## config.mk

```make
export PLATFORM = ihp-sg13g2
export DESIGN_NAME = vend_ctrl_flat
export DESIGN_NICKNAME = d
export VERILOG_FILES = /design/src/rtl/vend_pkg.sv /design/src/rtl/vend_if.sv /design/src/rtl/vend_ctrl_blink_div.sv /design/src/rtl/vend_ctrl.sv /design/src/flat_wrapper.sv
export SDC_FILE = /design/constraint.sdc
export NUM_CORES = 1
export LEC_CHECK = 0
export ABC_CLOCK_PERIOD_IN_PS = 3610
export BUFFER_PORTS_ARGS = -buffer_cell sg13g2_buf_2
export CAP_MARGIN = 30
export CORE_UTILIZATION = 50
export DETAILED_ROUTE_END_ITERATION = 10
export PLACE_DENSITY = 0.81
export SYNTH_ARGS = -nofsm -noshare
export SYNTH_HDL_FRONTEND = slang
export SYNTH_HIERARCHICAL = 1
export SYNTH_SLANG_ARGS = --single-unit
```

## constraint.sdc

```tcl
create_clock -name sclk -period 3.61 [get_ports sclk]
set_input_delay 0.361 -clock sclk [delete_from_list [all_inputs] [get_ports sclk]]
set_output_delay 0.361 -clock sclk [all_outputs]
set_load 0.02 [all_outputs]
```

## src/rtl/vend_pkg.sv

```systemverilog
// rtl/vend_pkg.sv - shared state encoding and coin values for the vending controller
package vend_pkg;

  typedef enum logic [1:0] {
    S_IDLE    = 2'd0,
    S_COLLECT = 2'd1,
    S_VEND    = 2'd2,
    S_PAYOUT  = 2'd3
  } state_t;

  localparam logic [1:0] HALF = 2'd1;
  localparam logic [1:0] ONE  = 2'd2;

  // Value in half-units of the coins seen this cycle; both pulses together give 3.
  function automatic logic [1:0] coin_value(input logic half, input logic one);
    logic [1:0] v;
    v = 2'd0;
    if (half) v = v + HALF;
    if (one)  v = v + ONE;
    return v;
  endfunction

endpackage

```

## src/rtl/vend_if.sv

```systemverilog
// rtl/vend_if.sv - coin/key inputs and dispenser/display outputs of the vending controller
interface vend_if #(
  parameter int CREDIT_W = 4
);

  logic                coin_half;
  logic                coin_one;
  logic                cancel;
  logic                po_cola;
  logic                po_change;
  logic                coin_rej;
  logic [CREDIT_W-1:0] credit;
  logic                busy;
  logic [3:0]          led;

  // Front-end side: raises coin and cancel pulses, watches the board outputs.
  modport master (
    output coin_half, coin_one, cancel,
    input  po_cola, po_change, coin_rej, credit, busy, led
  );

  // Controller side.
  modport slave (
    input  coin_half, coin_one, cancel,
    output po_cola, po_change, coin_rej, credit, busy, led
  );

endinterface

```

## src/rtl/vend_ctrl_blink_div.sv

```systemverilog
// rtl/vend_ctrl_blink_div.sv - free-running divider that toggles the idle LED flag
module blink_div #(
  parameter int unsigned BLINK_CYC = 50000000
) (
  input  logic sclk,
  input  logic rst,
  output logic blink
);

  localparam int BW = (BLINK_CYC > 1) ? $clog2(BLINK_CYC) : 1;
  localparam logic [BW-1:0] B_LAST = BW'(BLINK_CYC - 1);

  logic [BW-1:0] cnt;

  // Count BLINK_CYC cycles, then flip the flag; only reset ever restarts the phase.
  always_ff @(posedge sclk) begin
    if (rst) begin
      cnt   <= '0;
      blink <= 1'b0;
    end else if (cnt == B_LAST) begin
      cnt   <= '0;
      blink <= ~blink;
    end else begin
      cnt <= cnt + 1'b1;
    end
  end

endmodule

```

## src/rtl/vend_ctrl.sv

```systemverilog
// rtl/vend_ctrl.sv - parametrised vending FSM with credit, timeout refund and change payout
module vend_ctrl
  import vend_pkg::*;
#(
  parameter int          PRICE       = 5,
  parameter int          CREDIT_W    = 4,
  parameter int unsigned TIMEOUT_CYC = 1500000000,
  parameter int unsigned BLINK_CYC   = 50000000,
  parameter int unsigned CHG_GAP     = 4
) (
  input logic sclk,
  input logic rst,
  vend_if.slave bus
);

  localparam int SW = CREDIT_W + 1;
  localparam int TW = (TIMEOUT_CYC > 1) ? $clog2(TIMEOUT_CYC) : 1;
  localparam int GW = (CHG_GAP > 1) ? $clog2(CHG_GAP) : 1;
  localparam logic [SW-1:0] PRICE_V  = SW'(PRICE);
  localparam logic [TW-1:0] T_LAST   = TW'(TIMEOUT_CYC - 1);
  localparam logic [GW-1:0] G_RELOAD = GW'(CHG_GAP - 1);

  state_t              state, state_nx;
  logic [CREDIT_W-1:0] credit_q, credit_nx;
  logic [CREDIT_W-1:0] rem_q, rem_nx;
  logic [TW-1:0]       timer_q, timer_nx;
  logic [GW-1:0]       gap_q, gap_nx;
  logic                coin_rej_q;
  logic                blink;
  logic                busy;
  logic [1:0]          add;
  logic [SW-1:0]       sum;

  assign add  = coin_value(bus.coin_half, bus.coin_one);
  // Widened by one bit so credit plus a double coin can never wrap before the price compare.
  assign sum  = {1'b0, credit_q} + SW'(add);
  assign busy = (state == S_VEND) || (state == S_PAYOUT);

  assign bus.busy      = busy;
  assign bus.po_cola   = (state == S_VEND);
  assign bus.po_change = (state == S_PAYOUT) && (gap_q == '0) && (rem_q != '0);
  assign bus.coin_rej  = coin_rej_q;
  assign bus.credit    = credit_q;
  assign bus.led       = busy ? 4'b1111 : {4{blink}};

  blink_div #(
    .BLINK_CYC (BLINK_CYC)
  ) u_blink (
    .sclk  (sclk),
    .rst   (rst),
    .blink (blink)
  );

  // State, credit, change and timer registers; reset drops any pending change.
  always_ff @(posedge sclk) begin
    if (rst) begin
      state      <= S_IDLE;
      credit_q   <= '0;
      rem_q      <= '0;
      timer_q    <= '0;
      gap_q      <= '0;
      coin_rej_q <= 1'b0;
    end else begin
      state      <= state_nx;
      credit_q   <= credit_nx;
      rem_q      <= rem_nx;
      timer_q    <= timer_nx;
      gap_q      <= gap_nx;
      coin_rej_q <= busy && (add != 2'd0);
    end
  end

  // Next-state logic: coins beat cancel, cancel beats timeout; payout spaces pulses by CHG_GAP.
  always_comb begin
    state_nx  = state;
    credit_nx = credit_q;
    rem_nx    = rem_q;
    timer_nx  = timer_q;
    gap_nx    = gap_q;
    case (state)
      S_IDLE: begin
        timer_nx = '0;
        if (add != 2'd0) begin
          credit_nx = CREDIT_W'(add);
          state_nx  = S_COLLECT;
        end
      end
      S_COLLECT: begin
        if (sum >= PRICE_V) begin
          rem_nx    = CREDIT_W'(sum - PRICE_V);
          credit_nx = '0;
          timer_nx  = '0;
          state_nx  = S_VEND;
        end else if (add != 2'd0) begin
          credit_nx = sum[CREDIT_W-1:0];
          timer_nx  = '0;
        end else if (bus.cancel || (timer_q == T_LAST)) begin
          rem_nx    = credit_q;
          credit_nx = '0;
          timer_nx  = '0;
          gap_nx    = '0;
          state_nx  = S_PAYOUT;
        end else begin
          timer_nx = timer_q + 1'b1;
        end
      end
      S_VEND: begin
        gap_nx   = '0;
        state_nx = (rem_q == '0) ? S_IDLE : S_PAYOUT;
      end
      S_PAYOUT: begin
        if (rem_q == '0) begin
          state_nx = S_IDLE;
        end else if (gap_q == '0) begin
          rem_nx = rem_q - 1'b1;
          gap_nx = G_RELOAD;
          if (rem_q == CREDIT_W'(1)) state_nx = S_IDLE;
        end else begin
          gap_nx = gap_q - 1'b1;
        end
      end
      default: state_nx = S_IDLE;
    endcase
  end

endmodule

```

## src/flat_wrapper.sv

```systemverilog
// flat-port wrapper written by rule: the top's interface ports become plain ports
module vend_ctrl_flat import vend_pkg::*;
#(
  parameter int          PRICE       = 5,
  parameter int          CREDIT_W    = 4,
  parameter int unsigned TIMEOUT_CYC = 1500000000,
  parameter int unsigned BLINK_CYC   = 50000000,
  parameter int unsigned CHG_GAP     = 4
)
  (sclk, rst, bus_coin_half, bus_coin_one, bus_cancel, bus_po_cola, bus_po_change, bus_coin_rej, bus_credit, bus_busy, bus_led);
  vend_if #(.CREDIT_W(CREDIT_W)) bus_i ();
  input logic sclk;
  input logic rst;
  input wire logic [$bits(bus_i.coin_half)-1:0] bus_coin_half;
  input wire logic [$bits(bus_i.coin_one)-1:0] bus_coin_one;
  input wire logic [$bits(bus_i.cancel)-1:0] bus_cancel;
  output wire logic [$bits(bus_i.po_cola)-1:0] bus_po_cola;
  output wire logic [$bits(bus_i.po_change)-1:0] bus_po_change;
  output wire logic [$bits(bus_i.coin_rej)-1:0] bus_coin_rej;
  output wire logic [$bits(bus_i.credit)-1:0] bus_credit;
  output wire logic [$bits(bus_i.busy)-1:0] bus_busy;
  output wire logic [$bits(bus_i.led)-1:0] bus_led;
  assign bus_i.coin_half = bus_coin_half;
  assign bus_i.coin_one = bus_coin_one;
  assign bus_i.cancel = bus_cancel;
  assign bus_po_cola = bus_i.po_cola;
  assign bus_po_change = bus_i.po_change;
  assign bus_coin_rej = bus_i.coin_rej;
  assign bus_credit = bus_i.credit;
  assign bus_busy = bus_i.busy;
  assign bus_led = bus_i.led;
  vend_ctrl #(.PRICE(PRICE), .CREDIT_W(CREDIT_W), .TIMEOUT_CYC(TIMEOUT_CYC), .BLINK_CYC(BLINK_CYC), .CHG_GAP(CHG_GAP)) u_core (.sclk(sclk), .rst(rst), .bus(bus_i));
endmodule
```

==> impl_metrics.env, run 1 <==
export IMPL_critPathCaptureType="flip-flop"
export IMPL_dpl_hpwl_um=9350
export IMPL_cts_resized=0
export IMPL_p_clk_frac=0.314
export IMPL_die_h_um=158
export IMPL_cp_num_cells=9
export IMPL_cts_setup_buffers=0
export IMPL_multi_input_area_mm2=0.00371
export IMPL_rsz0062_at_grt="false"
export IMPL_numCtsBuffers=17
export IMPL_dp_worst_setup_slack_ns=1.72
export IMPL_clockRootBuffer="buf_4"
export IMPL_finalWorstSetupSlack_ns=1.71
export IMPL_place_congestion=0.436
export IMPL_nets=598
export IMPL_status="finished, violations left"
export IMPL_hold_start="rst"
export IMPL_switching_power_mw=0.323
export IMPL_synthMuxAreaShare=0.00482
export IMPL_fin_cells=601
export IMPL_pwr_share_comb=0.076
export IMPL_drt_drc_violations_left=0
export IMPL_violations="fanout limit"
export IMPL_die_w_um=158
export IMPL_io_buffers=15
export IMPL_grt_antenna_before_repair=0
export IMPL_nWellTaps=0
export IMPL_path_buf_inv=3
export IMPL_r2r_start="u_core/timer_q[15]"
export IMPL_drv_fanout=1
export IMPL_overflow=0
export IMPL_grt_pass1_vias=3683
export IMPL_cp_data_arrival_time_ns=2.11
export IMPL_htreeDepth=4
export IMPL_area_delta_synth_final_pct=13.7
export IMPL_finalMaxSlewViolations=0
export IMPL_start_util=0.509
export IMPL_grt_pass1_wl_um=21000
export IMPL_synth_compound_area_frac=0.119
export IMPL_dr_pass1_iters=4
export IMPL_clockBufferDepth=2
export IMPL_core_area_mm2=0.0148
export IMPL_synthCells=489
export IMPL_crit_family="simple AND/OR/NAND/NOR gates"
export IMPL_num_rows=32
export IMPL_drt_wl_total_um=12500
export IMPL_pwr_share_seq=0.610
export IMPL_cp_start_kind="flip-flop"
export IMPL_cts_tree="built"
export IMPL_synthXorXnorAreaFrac=0.0578
export IMPL_powerDensity_mw_per_mm2=208
export IMPL_power_leakage_nw=422
export IMPL_grt_max_degree=17
export IMPL_seq_area_mm2=0.00343
export IMPL_swShare=0.181
export IMPL_slowest_stage="and4_1"
export IMPL_required_ns=3.82
export IMPL_vias=3769
export IMPL_maxSlewHeadroom=0.806
export IMPL_grt_util_all_layers=0.0717
export IMPL_synth_seq_area_share=0.455
export IMPL_path_cells="or4_1 -> nor4_1 -> and4_1 -> nor2_1 -> o21ai_1 -> buf_1 -> buf_1 -> buf_1 -> nor2_1"
export IMPL_yosys_register_bits=70
export IMPL_worstSetupPathType="flip-flop to flip-flop"
export IMPL_clock_sinks=70
export IMPL_cts_hold_buffers=0
export IMPL_cpMostUsedCell="buf_1"
export IMPL_post_route_min_period_ns=1.90
export IMPL_worstRegToRegCells=9
export IMPL_vias_per_cell=6.27
export IMPL_syn_avg_cell_area_um2=15.4
export IMPL_yosys_area_share_simple=0.311
export IMPL_startpoint="u_core/timer_q[15]"
export IMPL_min_delay_path_depth=2
export IMPL_path_clk_slew_ns=0.03
export IMPL_min_period_over_period=0.527
export IMPL_yosys_warnings=5
export IMPL_path_max_fanout=8
export IMPL_finClkSkew_ns=0.00926
export IMPL_critPathMaxStageDelay_ns=0.27
export IMPL_holdCritPathClass="primary input to flip-flop"
export IMPL_finalSetupViolations=0
export IMPL_drive_gt1_frac=0.0599
export IMPL_yosysUniqueCellTypes=33
export IMPL_syn_cell_area_mm2=0.00753
export IMPL_hold_viol=0
export IMPL_pin_count=17
export IMPL_fill_cells=794
export IMPL_dieArea_mm2=0.0249
export IMPL_cap_violations=0
export IMPL_p_int_mw=1.46
export IMPL_diodes=0
export IMPL_clk_latency_ns=0.33
export IMPL_tns_ns=0
export IMPL_drt_iter0_markers=225
export IMPL_antenna_left=0
export IMPL_dp_cells=574
export IMPL_synth_comb_area_leader="simple AND/OR/NAND/NOR gates"
export IMPL_peakVddDrop_mv=2.51
export IMPL_drt_wirelength_per_cell_um=20.8
export IMPL_fmax_ghz=0.526
export IMPL_tightest_slew_ns=0.488
export IMPL_rrSetupSlack_ns=1.71
[cell type report]
cell class                      count  share of cell area
Inverter                           22              0.0142
Timing Repair Buffer               43              0.0396
Multi-Input combinational cell    368               0.433
Clock buffer                       17              0.0458
Sequential cell                    70               0.400
Tie cell                           71              0.0602
Clock inverter                     10             0.00636
[per-layer routing]
| metal | GRT usage | share of wire | routed length (um) | vias up |
|---|---|---|---|---|
| Metal3 | 0.106 | 0.42 | 5200 | 133 |
| Metal1 | - | - | - | 1948 |
| Metal4 | 0.00202 | 0.049 | 611 | 0 |
| Metal2 | 0.188 | 0.53 | 6680 | 1688 |
| Metal5 | 0 | 0 | 0 | - |
[Yosys cell counts, drive strengths merged]
cell    instances  share of area
a21o            3         0.0051
a21oi          24          0.029
a221oi         15          0.029
a22oi           3         0.0043
and2            6         0.0072
and3            4         0.0067
and4           11          0.021
buf            26          0.033
dfrbpq         70           0.46
inv            22          0.016
mux2            2         0.0048
nand2          42          0.040
nand2b         11          0.013
nand3          33          0.040
nand3b          2         0.0034
nand4          20          0.029
nor2           47          0.045
nor2b          13          0.016
nor3           22          0.027
nor4           15          0.026
o21ai          43          0.052
or2             4         0.0048
or3            11          0.019
or4             7          0.013
tiehi           2         0.0019
tielo           1        0.00096
xnor2          11          0.021
xor2           19          0.037
[power groups by stage]
stage                     registers, mW  logic, mW  clock network, mW
after global routing               1.09      0.152              0.608
after floorplan                    1.09      0.101                  0
final                              1.09      0.135              0.560
after detailed placement           1.10      0.133                  0
after CTS                          1.09      0.134              0.574
after global placement             1.10      0.130                  0
[stage by stage]
stage	hold WS, ns	power (mW)	utilization	instance area [um2]
global route	0.214	1.85	0.578	8560
detailed placement	0.305	1.23	0.548	8120
floorplan	0.278	1.20	-	8030
global placement	0.300	1.23	0.548	8120
finish	0.230	1.78	0.578	8560
CTS	0.208	1.80	0.578	8560
[path summary, 6_finish.rpt]
| check | end |
|---|---|
| worst min-delay path | u_core/state[0] |
| worst max register to register | u_core/timer_q[15] |
| worst min register to register | u_core/rem_q[3] |
| worst max-delay path | u_core/timer_q[15] |
[cell families (layout without fill, tap and decap cells)]
kind of cell | after synthesis | in the layout
AOI/OAI and AO/OA | 88 | 88
xor gates and xnor gates | 30 | 30
buffers and inverters | 48 | 92
DFF | 70 | 70
muxes | 2 | 2
other | 3 | 71
and+or+nand+nor | 248 | 248
[placed cells by master (no fill, tap or decap), types with 4 or more instances in the layout]
master	n
and2_1	6
nor3_1	22
nor4_1	12
or3_1	11
buf_8	16
and3_1	4
inv_1	31
nand2b_1	11
tiehi	70
buf_2	15
xor2_1	19
nand4_1	20
or4_1	7
nand3_1	33
and4_1	11
a21oi_1	24
nor2_1	47
a221oi_1	15
xnor2_1	11
dfrbpq_1	70
o21ai_1	43
nor2b_1	13
or2_1	4
nand2_1	42
buf_1	28
[flip-flops by register name, summed over array words and instances (netlist names)]
| register | flops |
|---|---|
| u_core/state | 2 |
| u_core/u_blink/cnt | 26 |
| u_core/timer_q | 31 |
| u_core/bus.credit | 3 |
| u_core/bus.coin_rej | 1 |
| u_core/u_blink/blink | 1 |
| u_core/gap_q | 2 |
| u_core/rem_q | 4 |
Note: power is estimated with default switching activity, not from simulation.
==> run 2, diff against run 1 <==
--- a/config.mk
+++ b/config.mk
@@ -5,7 +5,7 @@
 export SDC_FILE = /design/constraint.sdc
 export NUM_CORES = 1
 export LEC_CHECK = 0
-export ABC_CLOCK_PERIOD_IN_PS = 3610
+export ABC_CLOCK_PERIOD_IN_PS = 1900
 export BUFFER_PORTS_ARGS = -buffer_cell sg13g2_buf_2
 export CAP_MARGIN = 30
 export CORE_UTILIZATION = 50
==> constraint.sdc (replaced) <==
create_clock -name sclk -period 1.9 [get_ports sclk]
set_input_delay 0.19 -clock sclk [delete_from_list [all_inputs] [get_ports sclk]]
set_output_delay 0.19 -clock sclk [all_outputs]
set_load 0.02 [all_outputs]
==> run 2 against run 1 <==
Net effect: the flow still finishes with violations (fanout limit); non-clock buffer count is 6 higher; clock power rose by 91%; utilization up 0.34 points; first-iteration DRC count fell by 2.7%; sequential share of layout area is 0.24 points lower; wire length is 2.0% higher; via count rose by 0.56%; global-route usage increased by 0.22 points; critical path type unchanged; highest routed layer is now Metal5.
==> impl_metrics.env, run 2 (synthesis results as in run 1) <==
export IMPL_status="finished, violations left"
export IMPL_violations="fanout limit"
export IMPL_cp_data_arrival_time_ns=1.88
export IMPL_clk_latency_ns=0.34
export IMPL_io_buffers=15
export IMPL_area_delta_synth_final_pct=14.4
export IMPL_drt_iter0_markers=219
export IMPL_pwr_share_comb=0.079
export IMPL_maxSlewHeadroom=0.815
export IMPL_largest_register="u_core/timer_q"
export IMPL_reg_top3="u_core/timer_q x31, u_core/u_blink/cnt x26, u_core/rem_q x4"
export IMPL_cpMostUsedCell="nand4_1"
export IMPL_finalMaxSlewViolations=0
export IMPL_critPathMaxStageDelay_ns=0.32
export IMPL_post_route_min_period_ns=1.67
export IMPL_path_max_fanout=6
export IMPL_tightest_slew_ns=0.463
export IMPL_drt_wirelength_per_cell_um=21.0
export IMPL_cts_hold_buffers=0
export IMPL_grt_antenna_before_repair=0
export IMPL_drt_wl_total_um=12700
export IMPL_drive_gt1_frac=0.0659
export IMPL_numCtsBuffers=17
export IMPL_grt_util_all_layers=0.0739
export IMPL_power_leakage_nw=422
export IMPL_nWellTaps=0
export IMPL_finalSetupViolations=0
export IMPL_min_period_over_period=0.877
export IMPL_dp_cells=575
export IMPL_wl_metal4_um=647
export IMPL_fill_cells=790
export IMPL_critPathCaptureType="flip-flop"
export IMPL_nets=604
export IMPL_fin_hold_ws_ns=0.0287
export IMPL_vias_per_cell=6.24
export IMPL_vias=3790
export IMPL_path_cells="nand4_1 -> or4_1 -> nor4_2 -> nand4_1 -> o21ai_1 -> a21oi_1"
export IMPL_clockRootBuffer="buf_4"
export IMPL_num_rows=32
export IMPL_swShare=0.184
export IMPL_clockBufferDepth=2
export IMPL_cp_start_kind="flip-flop"
export IMPL_grt_pass1_vias=3545
export IMPL_path_clk_slew_ns=0.03
export IMPL_diodes=0
export IMPL_dr_pass1_iters=4
export IMPL_slowest_stage="or4_1"
export IMPL_switching_power_mw=0.624
export IMPL_tns_ns=0
export IMPL_metal3_length_um=5100
export IMPL_overflow=0
export IMPL_htreeDepth=4
export IMPL_largest_reg_flops=31
export IMPL_clock_sinks=70
export IMPL_dpl_hpwl_um=9600
export IMPL_peakVddDrop_mv=6.81
export IMPL_die_w_um=158
export IMPL_cts_tree="built"
export IMPL_die_h_um=158
export IMPL_p_int_mw=2.78
export IMPL_layout_common_cells="dfrbpq_1 (70), tiehi (70), nor2_1 (47)"
export IMPL_fin_cells=607
export IMPL_holdCritPathClass="primary input to flip-flop"
export IMPL_wirelength_metal2_um=6960
export IMPL_drv_fanout=1
export IMPL_grt_max_degree=17
export IMPL_p_clk_frac=0.314
export IMPL_core_area_mm2=0.0148
export IMPL_dieArea_mm2=0.0249
export IMPL_finClkSkew_ns=0.00571
export IMPL_grt_pass1_wl_um=21400
export IMPL_antenna_left=0
export IMPL_pwr_share_seq=0.607
export IMPL_pin_count=17
export IMPL_drt_drc_violations_left=0
export IMPL_place_area_mm2=0.00813
export IMPL_place_congestion=0.436
export IMPL_fmax_ghz=0.600
export IMPL_rsz0062_at_grt="false"
export IMPL_required_ns=2.11
export IMPL_hold_viol=0
export IMPL_worstSetupPathType="flip-flop to flip-flop"
export IMPL_final_area_mm2=0.00861
export IMPL_powerDensity_mw_per_mm2=395
export IMPL_cap_violations=0
export IMPL_start_util=0.509
-- run 2: cell type report --
cell class                 count  area (um2)  share of cell area
clock buffer                  17         392              0.0455
clock inverter                10        54.4             0.00632
inverter                      22         122              0.0141
multi-input combinational    368        3710               0.431
sequential                    70        3430               0.398
tie                           71         515              0.0598
timing repair buffer          49         390              0.0453
-- run 2: what timing repair did --
item / CTS / global route
resized for setup: 0 / 0
endpoints found under the setup margin: 0 / 3
hold endpoints to repair: 0 / 0
setup buffers: 0 / 5
-- run 2: final timing paths --
| kind | from | slack, ns | cells past startpoint | to |
|---|---|---|---|---|
| hold reg to reg | u_core/timer_q[22] | 0.32 | 2 | u_core/timer_q[22] |
| setup / recovery | u_core/timer_q[3] | 0.23 | 6 | u_core/timer_q[30] |
| hold / removal | rst | 0.03 | 2 | u_core/bus.credit[1] |
| setup reg to reg | u_core/timer_q[3] | 0.23 | 6 | u_core/timer_q[30] |
-- run 2: per-stage QoR --
step,util,power (mW),setup slack [ns]
finish,0.582,3.40,0.234
detailed placement,0.549,2.34,0.151
global route,0.582,3.52,0.0684
floorplan,-,2.27,0.467
global placement,0.549,2.33,0.267
CTS,0.579,3.42,0.142
-- run 2: per-layer routing --
layer | global-route usage | part of all wire | vias to the layer above
Metal5 | 0 | 0.0025 | -
Metal2 | 0.206 | 0.55 | 1692
Metal4 | 0 | 0.051 | 2
Metal3 | 0.102 | 0.40 | 135
Metal1 | - | - | 1961
-- run 2: power groups by stage --
stage               Sequential, mW  Combinational, mW  Clock [mW]
floorplan                     2.08              0.191           0
global placement              2.08              0.250           0
detailed placement            2.08              0.259           0
CTS                           2.06              0.260        1.09
global route                  2.07              0.298        1.16
finish                        2.06              0.269        1.07
-- run 2: critical path: cells and delay by family, from the launching register on --
kind            cells  cell delay, ns
simple gates        4            1.06
compound gates      2            0.26
flops               1            0.22
==> run 3, diff against run 2 <==
--- a/config.mk
+++ b/config.mk
@@ -8,6 +8,7 @@
 export ABC_CLOCK_PERIOD_IN_PS = 1900
 export BUFFER_PORTS_ARGS = -buffer_cell sg13g2_buf_2
 export CAP_MARGIN = 30
+export CORE_MARGIN = 24
 export CORE_UTILIZATION = 50
 export DETAILED_ROUTE_END_ITERATION = 10
 export PLACE_DENSITY = 0.81
==> run 3 against run 2 <==
Net effect: the run still ends with fanout limit unresolved; wire length hardly changed; total power is 0.20% higher; register-to-register slack worse by 0.02 ns; flip-flop and latch count stayed put; hold slack better by 0.045 ns; combinational power is 2% lower; largest cell class unchanged; clock power hardly changed; utilization is 1.8 points higher; global-route usage is 1.2 points lower; sequential power hardly changed.
==> impl_metrics.env, run 3 (synthesis results as in run 1) <==
export IMPL_status="finished, violations left"
export IMPL_violations="fanout limit"
export IMPL_dp_cells=578
export IMPL_cts_resized=0
export IMPL_grt_pass1_vias=3597
export IMPL_worstSetupPathType="flip-flop to flip-flop"
export IMPL_pin_count=17
export IMPL_grt_util_all_layers=0.0616
export IMPL_clockBufferDepth=2
export IMPL_numCtsBuffers=17
export IMPL_start_util=0.525
export IMPL_core_area_mm2=0.0143
export IMPL_path_buf_inv=1
export IMPL_post_route_min_period_ns=1.69
export IMPL_layout_common_cells="dfrbpq_1 (70), tiehi (70), nor2_1 (47)"
export IMPL_min_period_over_period=0.890
export IMPL_power_leakage_nw=391
export IMPL_drv_fanout=1
export IMPL_antenna_left=0
export IMPL_cp_start_kind="flip-flop"
export IMPL_diodes=0
export IMPL_tns_ns=0
export IMPL_num_rows=31
export IMPL_holdCritPathClass="primary input to flip-flop"
export IMPL_crit_family="simple AND/OR/NAND/NOR gates"
export IMPL_finClkSkew_ns=0.00816
export IMPL_cpMostUsedCell="nor2_1"
export IMPL_cap_violations=0
export IMPL_path_cells="nand4_1 -> nor4_1 -> and4_1 -> nor2_1 -> o21ai_1 -> buf_4 -> nor2_1"
export IMPL_rsz0062_at_grt="false"
export IMPL_fmax_ghz=0.592
export IMPL_slowest_stage="o21ai_1"
export IMPL_critPathCaptureType="flip-flop"
export IMPL_dpl_hpwl_um=9560
export IMPL_die_w_um=171
export IMPL_finalMaxSlewViolations=0
export IMPL_grt_pass1_wl_um=21300
export IMPL_reg_top3="u_core/timer_q x31, u_core/u_blink/cnt x26, u_core/rem_q x4"
export IMPL_critPathMaxStageDelay_ns=0.32
export IMPL_hold_viol=0
export IMPL_cts_tree="built"
export IMPL_vias=3752
export IMPL_required_ns=2.12
export IMPL_drive_gt1_frac=0.0628
export IMPL_cts_setup_buffers=0
export IMPL_io_buffers=15
export IMPL_peakVddDrop_mv=8.01
export IMPL_die_h_um=171
export IMPL_largest_register="u_core/timer_q"
export IMPL_htreeDepth=4
export IMPL_drt_drc_violations_left=0
export IMPL_drt_wl_total_um=12700
export IMPL_vias_per_cell=6.20
export IMPL_dr_pass1_iters=4
export IMPL_largest_reg_flops=31
export IMPL_grt_antenna_before_repair=0
export IMPL_cp_data_arrival_time_ns=1.91
export IMPL_place_congestion=0.516
export IMPL_nWellTaps=0
export IMPL_powerDensity_mw_per_mm2=396
export IMPL_area_delta_synth_final_pct=14.2
export IMPL_fin_cells=605
export IMPL_clockRootBuffer="buf_4"
export IMPL_drt_iter0_markers=205
export IMPL_cts_hold_buffers=0
export IMPL_finalSetupViolations=0
export IMPL_grt_max_degree=17
export IMPL_nets=602
export IMPL_overflow=0
export IMPL_drt_wirelength_per_cell_um=21.0
export IMPL_maxSlewHeadroom=0.809
export IMPL_path_max_fanout=7
export IMPL_clock_sinks=70
export IMPL_fin_hold_ws_ns=0.0736
export IMPL_path_clk_slew_ns=0.03
export IMPL_clk_latency_ns=0.34
export IMPL_dieArea_mm2=0.0291
export IMPL_tightest_slew_ns=0.478
-- run 3: cell types whose count changed in the layout (fill, tap and decap cells not counted) --
cell | before | now
buf_2 | 19 | 16
buf_4 | 1 | 2
-- run 3: power breakdown --
part	switching, mW	total [mW]	internal [mW]
registers	0.0323	2.07	2.03
logic	0.174	0.264	0.0897
clock network	0.427	1.08	0.650
-- run 3: layout make-up --
type,instances,area [um2]
fillers,770,5740
multi-input cells,368,3710
flip-flops and latches,70,3430
tie cells,71,515
clock buffers,17,392
repair buffers,47,377
inverters,22,122
clock inverters,10,54.4
-- run 3: final timing paths --
kind	startpoint	to	slack, ns	cells past startpoint
min	bus_coin_half	u_core/bus.credit[0]	0.07	3
min reg2reg	u_core/rem_q[3]	u_core/rem_q[3]	0.31	1
max reg2reg	u_core/timer_q[3]	u_core/timer_q[11]	0.21	7
max	u_core/timer_q[3]	u_core/timer_q[11]	0.21	7
-- run 3: per-layer routing --
metal / up-vias / track usage / wire length (um)
Metal5: - / 0 / 18
Metal4: 3 / 0.00295 / 587
Metal3: 134 / 0.0866 / 5030
Metal2: 1655 / 0.166 / 7100
Metal1: 1960 / - / -
-- run 3: worst register-to-register path: cells and delay by family (launching register included) --
kind                   cells  stage delay [ns]
AND/OR/NAND/NOR            5             0.82
buffers and inverters      1             0.22
AO/OA/AOI/OAI              1             0.32
flip-flops                 1             0.22
-- run 3: metrics by stage --
step	util	power, mW	setup slack, ns	area, um2
2_1_floorplan	-	2.27	0.467	8030
3_3_place_gp	0.569	2.34	0.329	8160
3_5_place_dp	0.569	2.34	0.191	8160
4_1_cts	0.600	3.43	0.170	8600
5_1_grt	0.600	3.53	0.0437	8600
6_report	0.600	3.41	0.210	8600
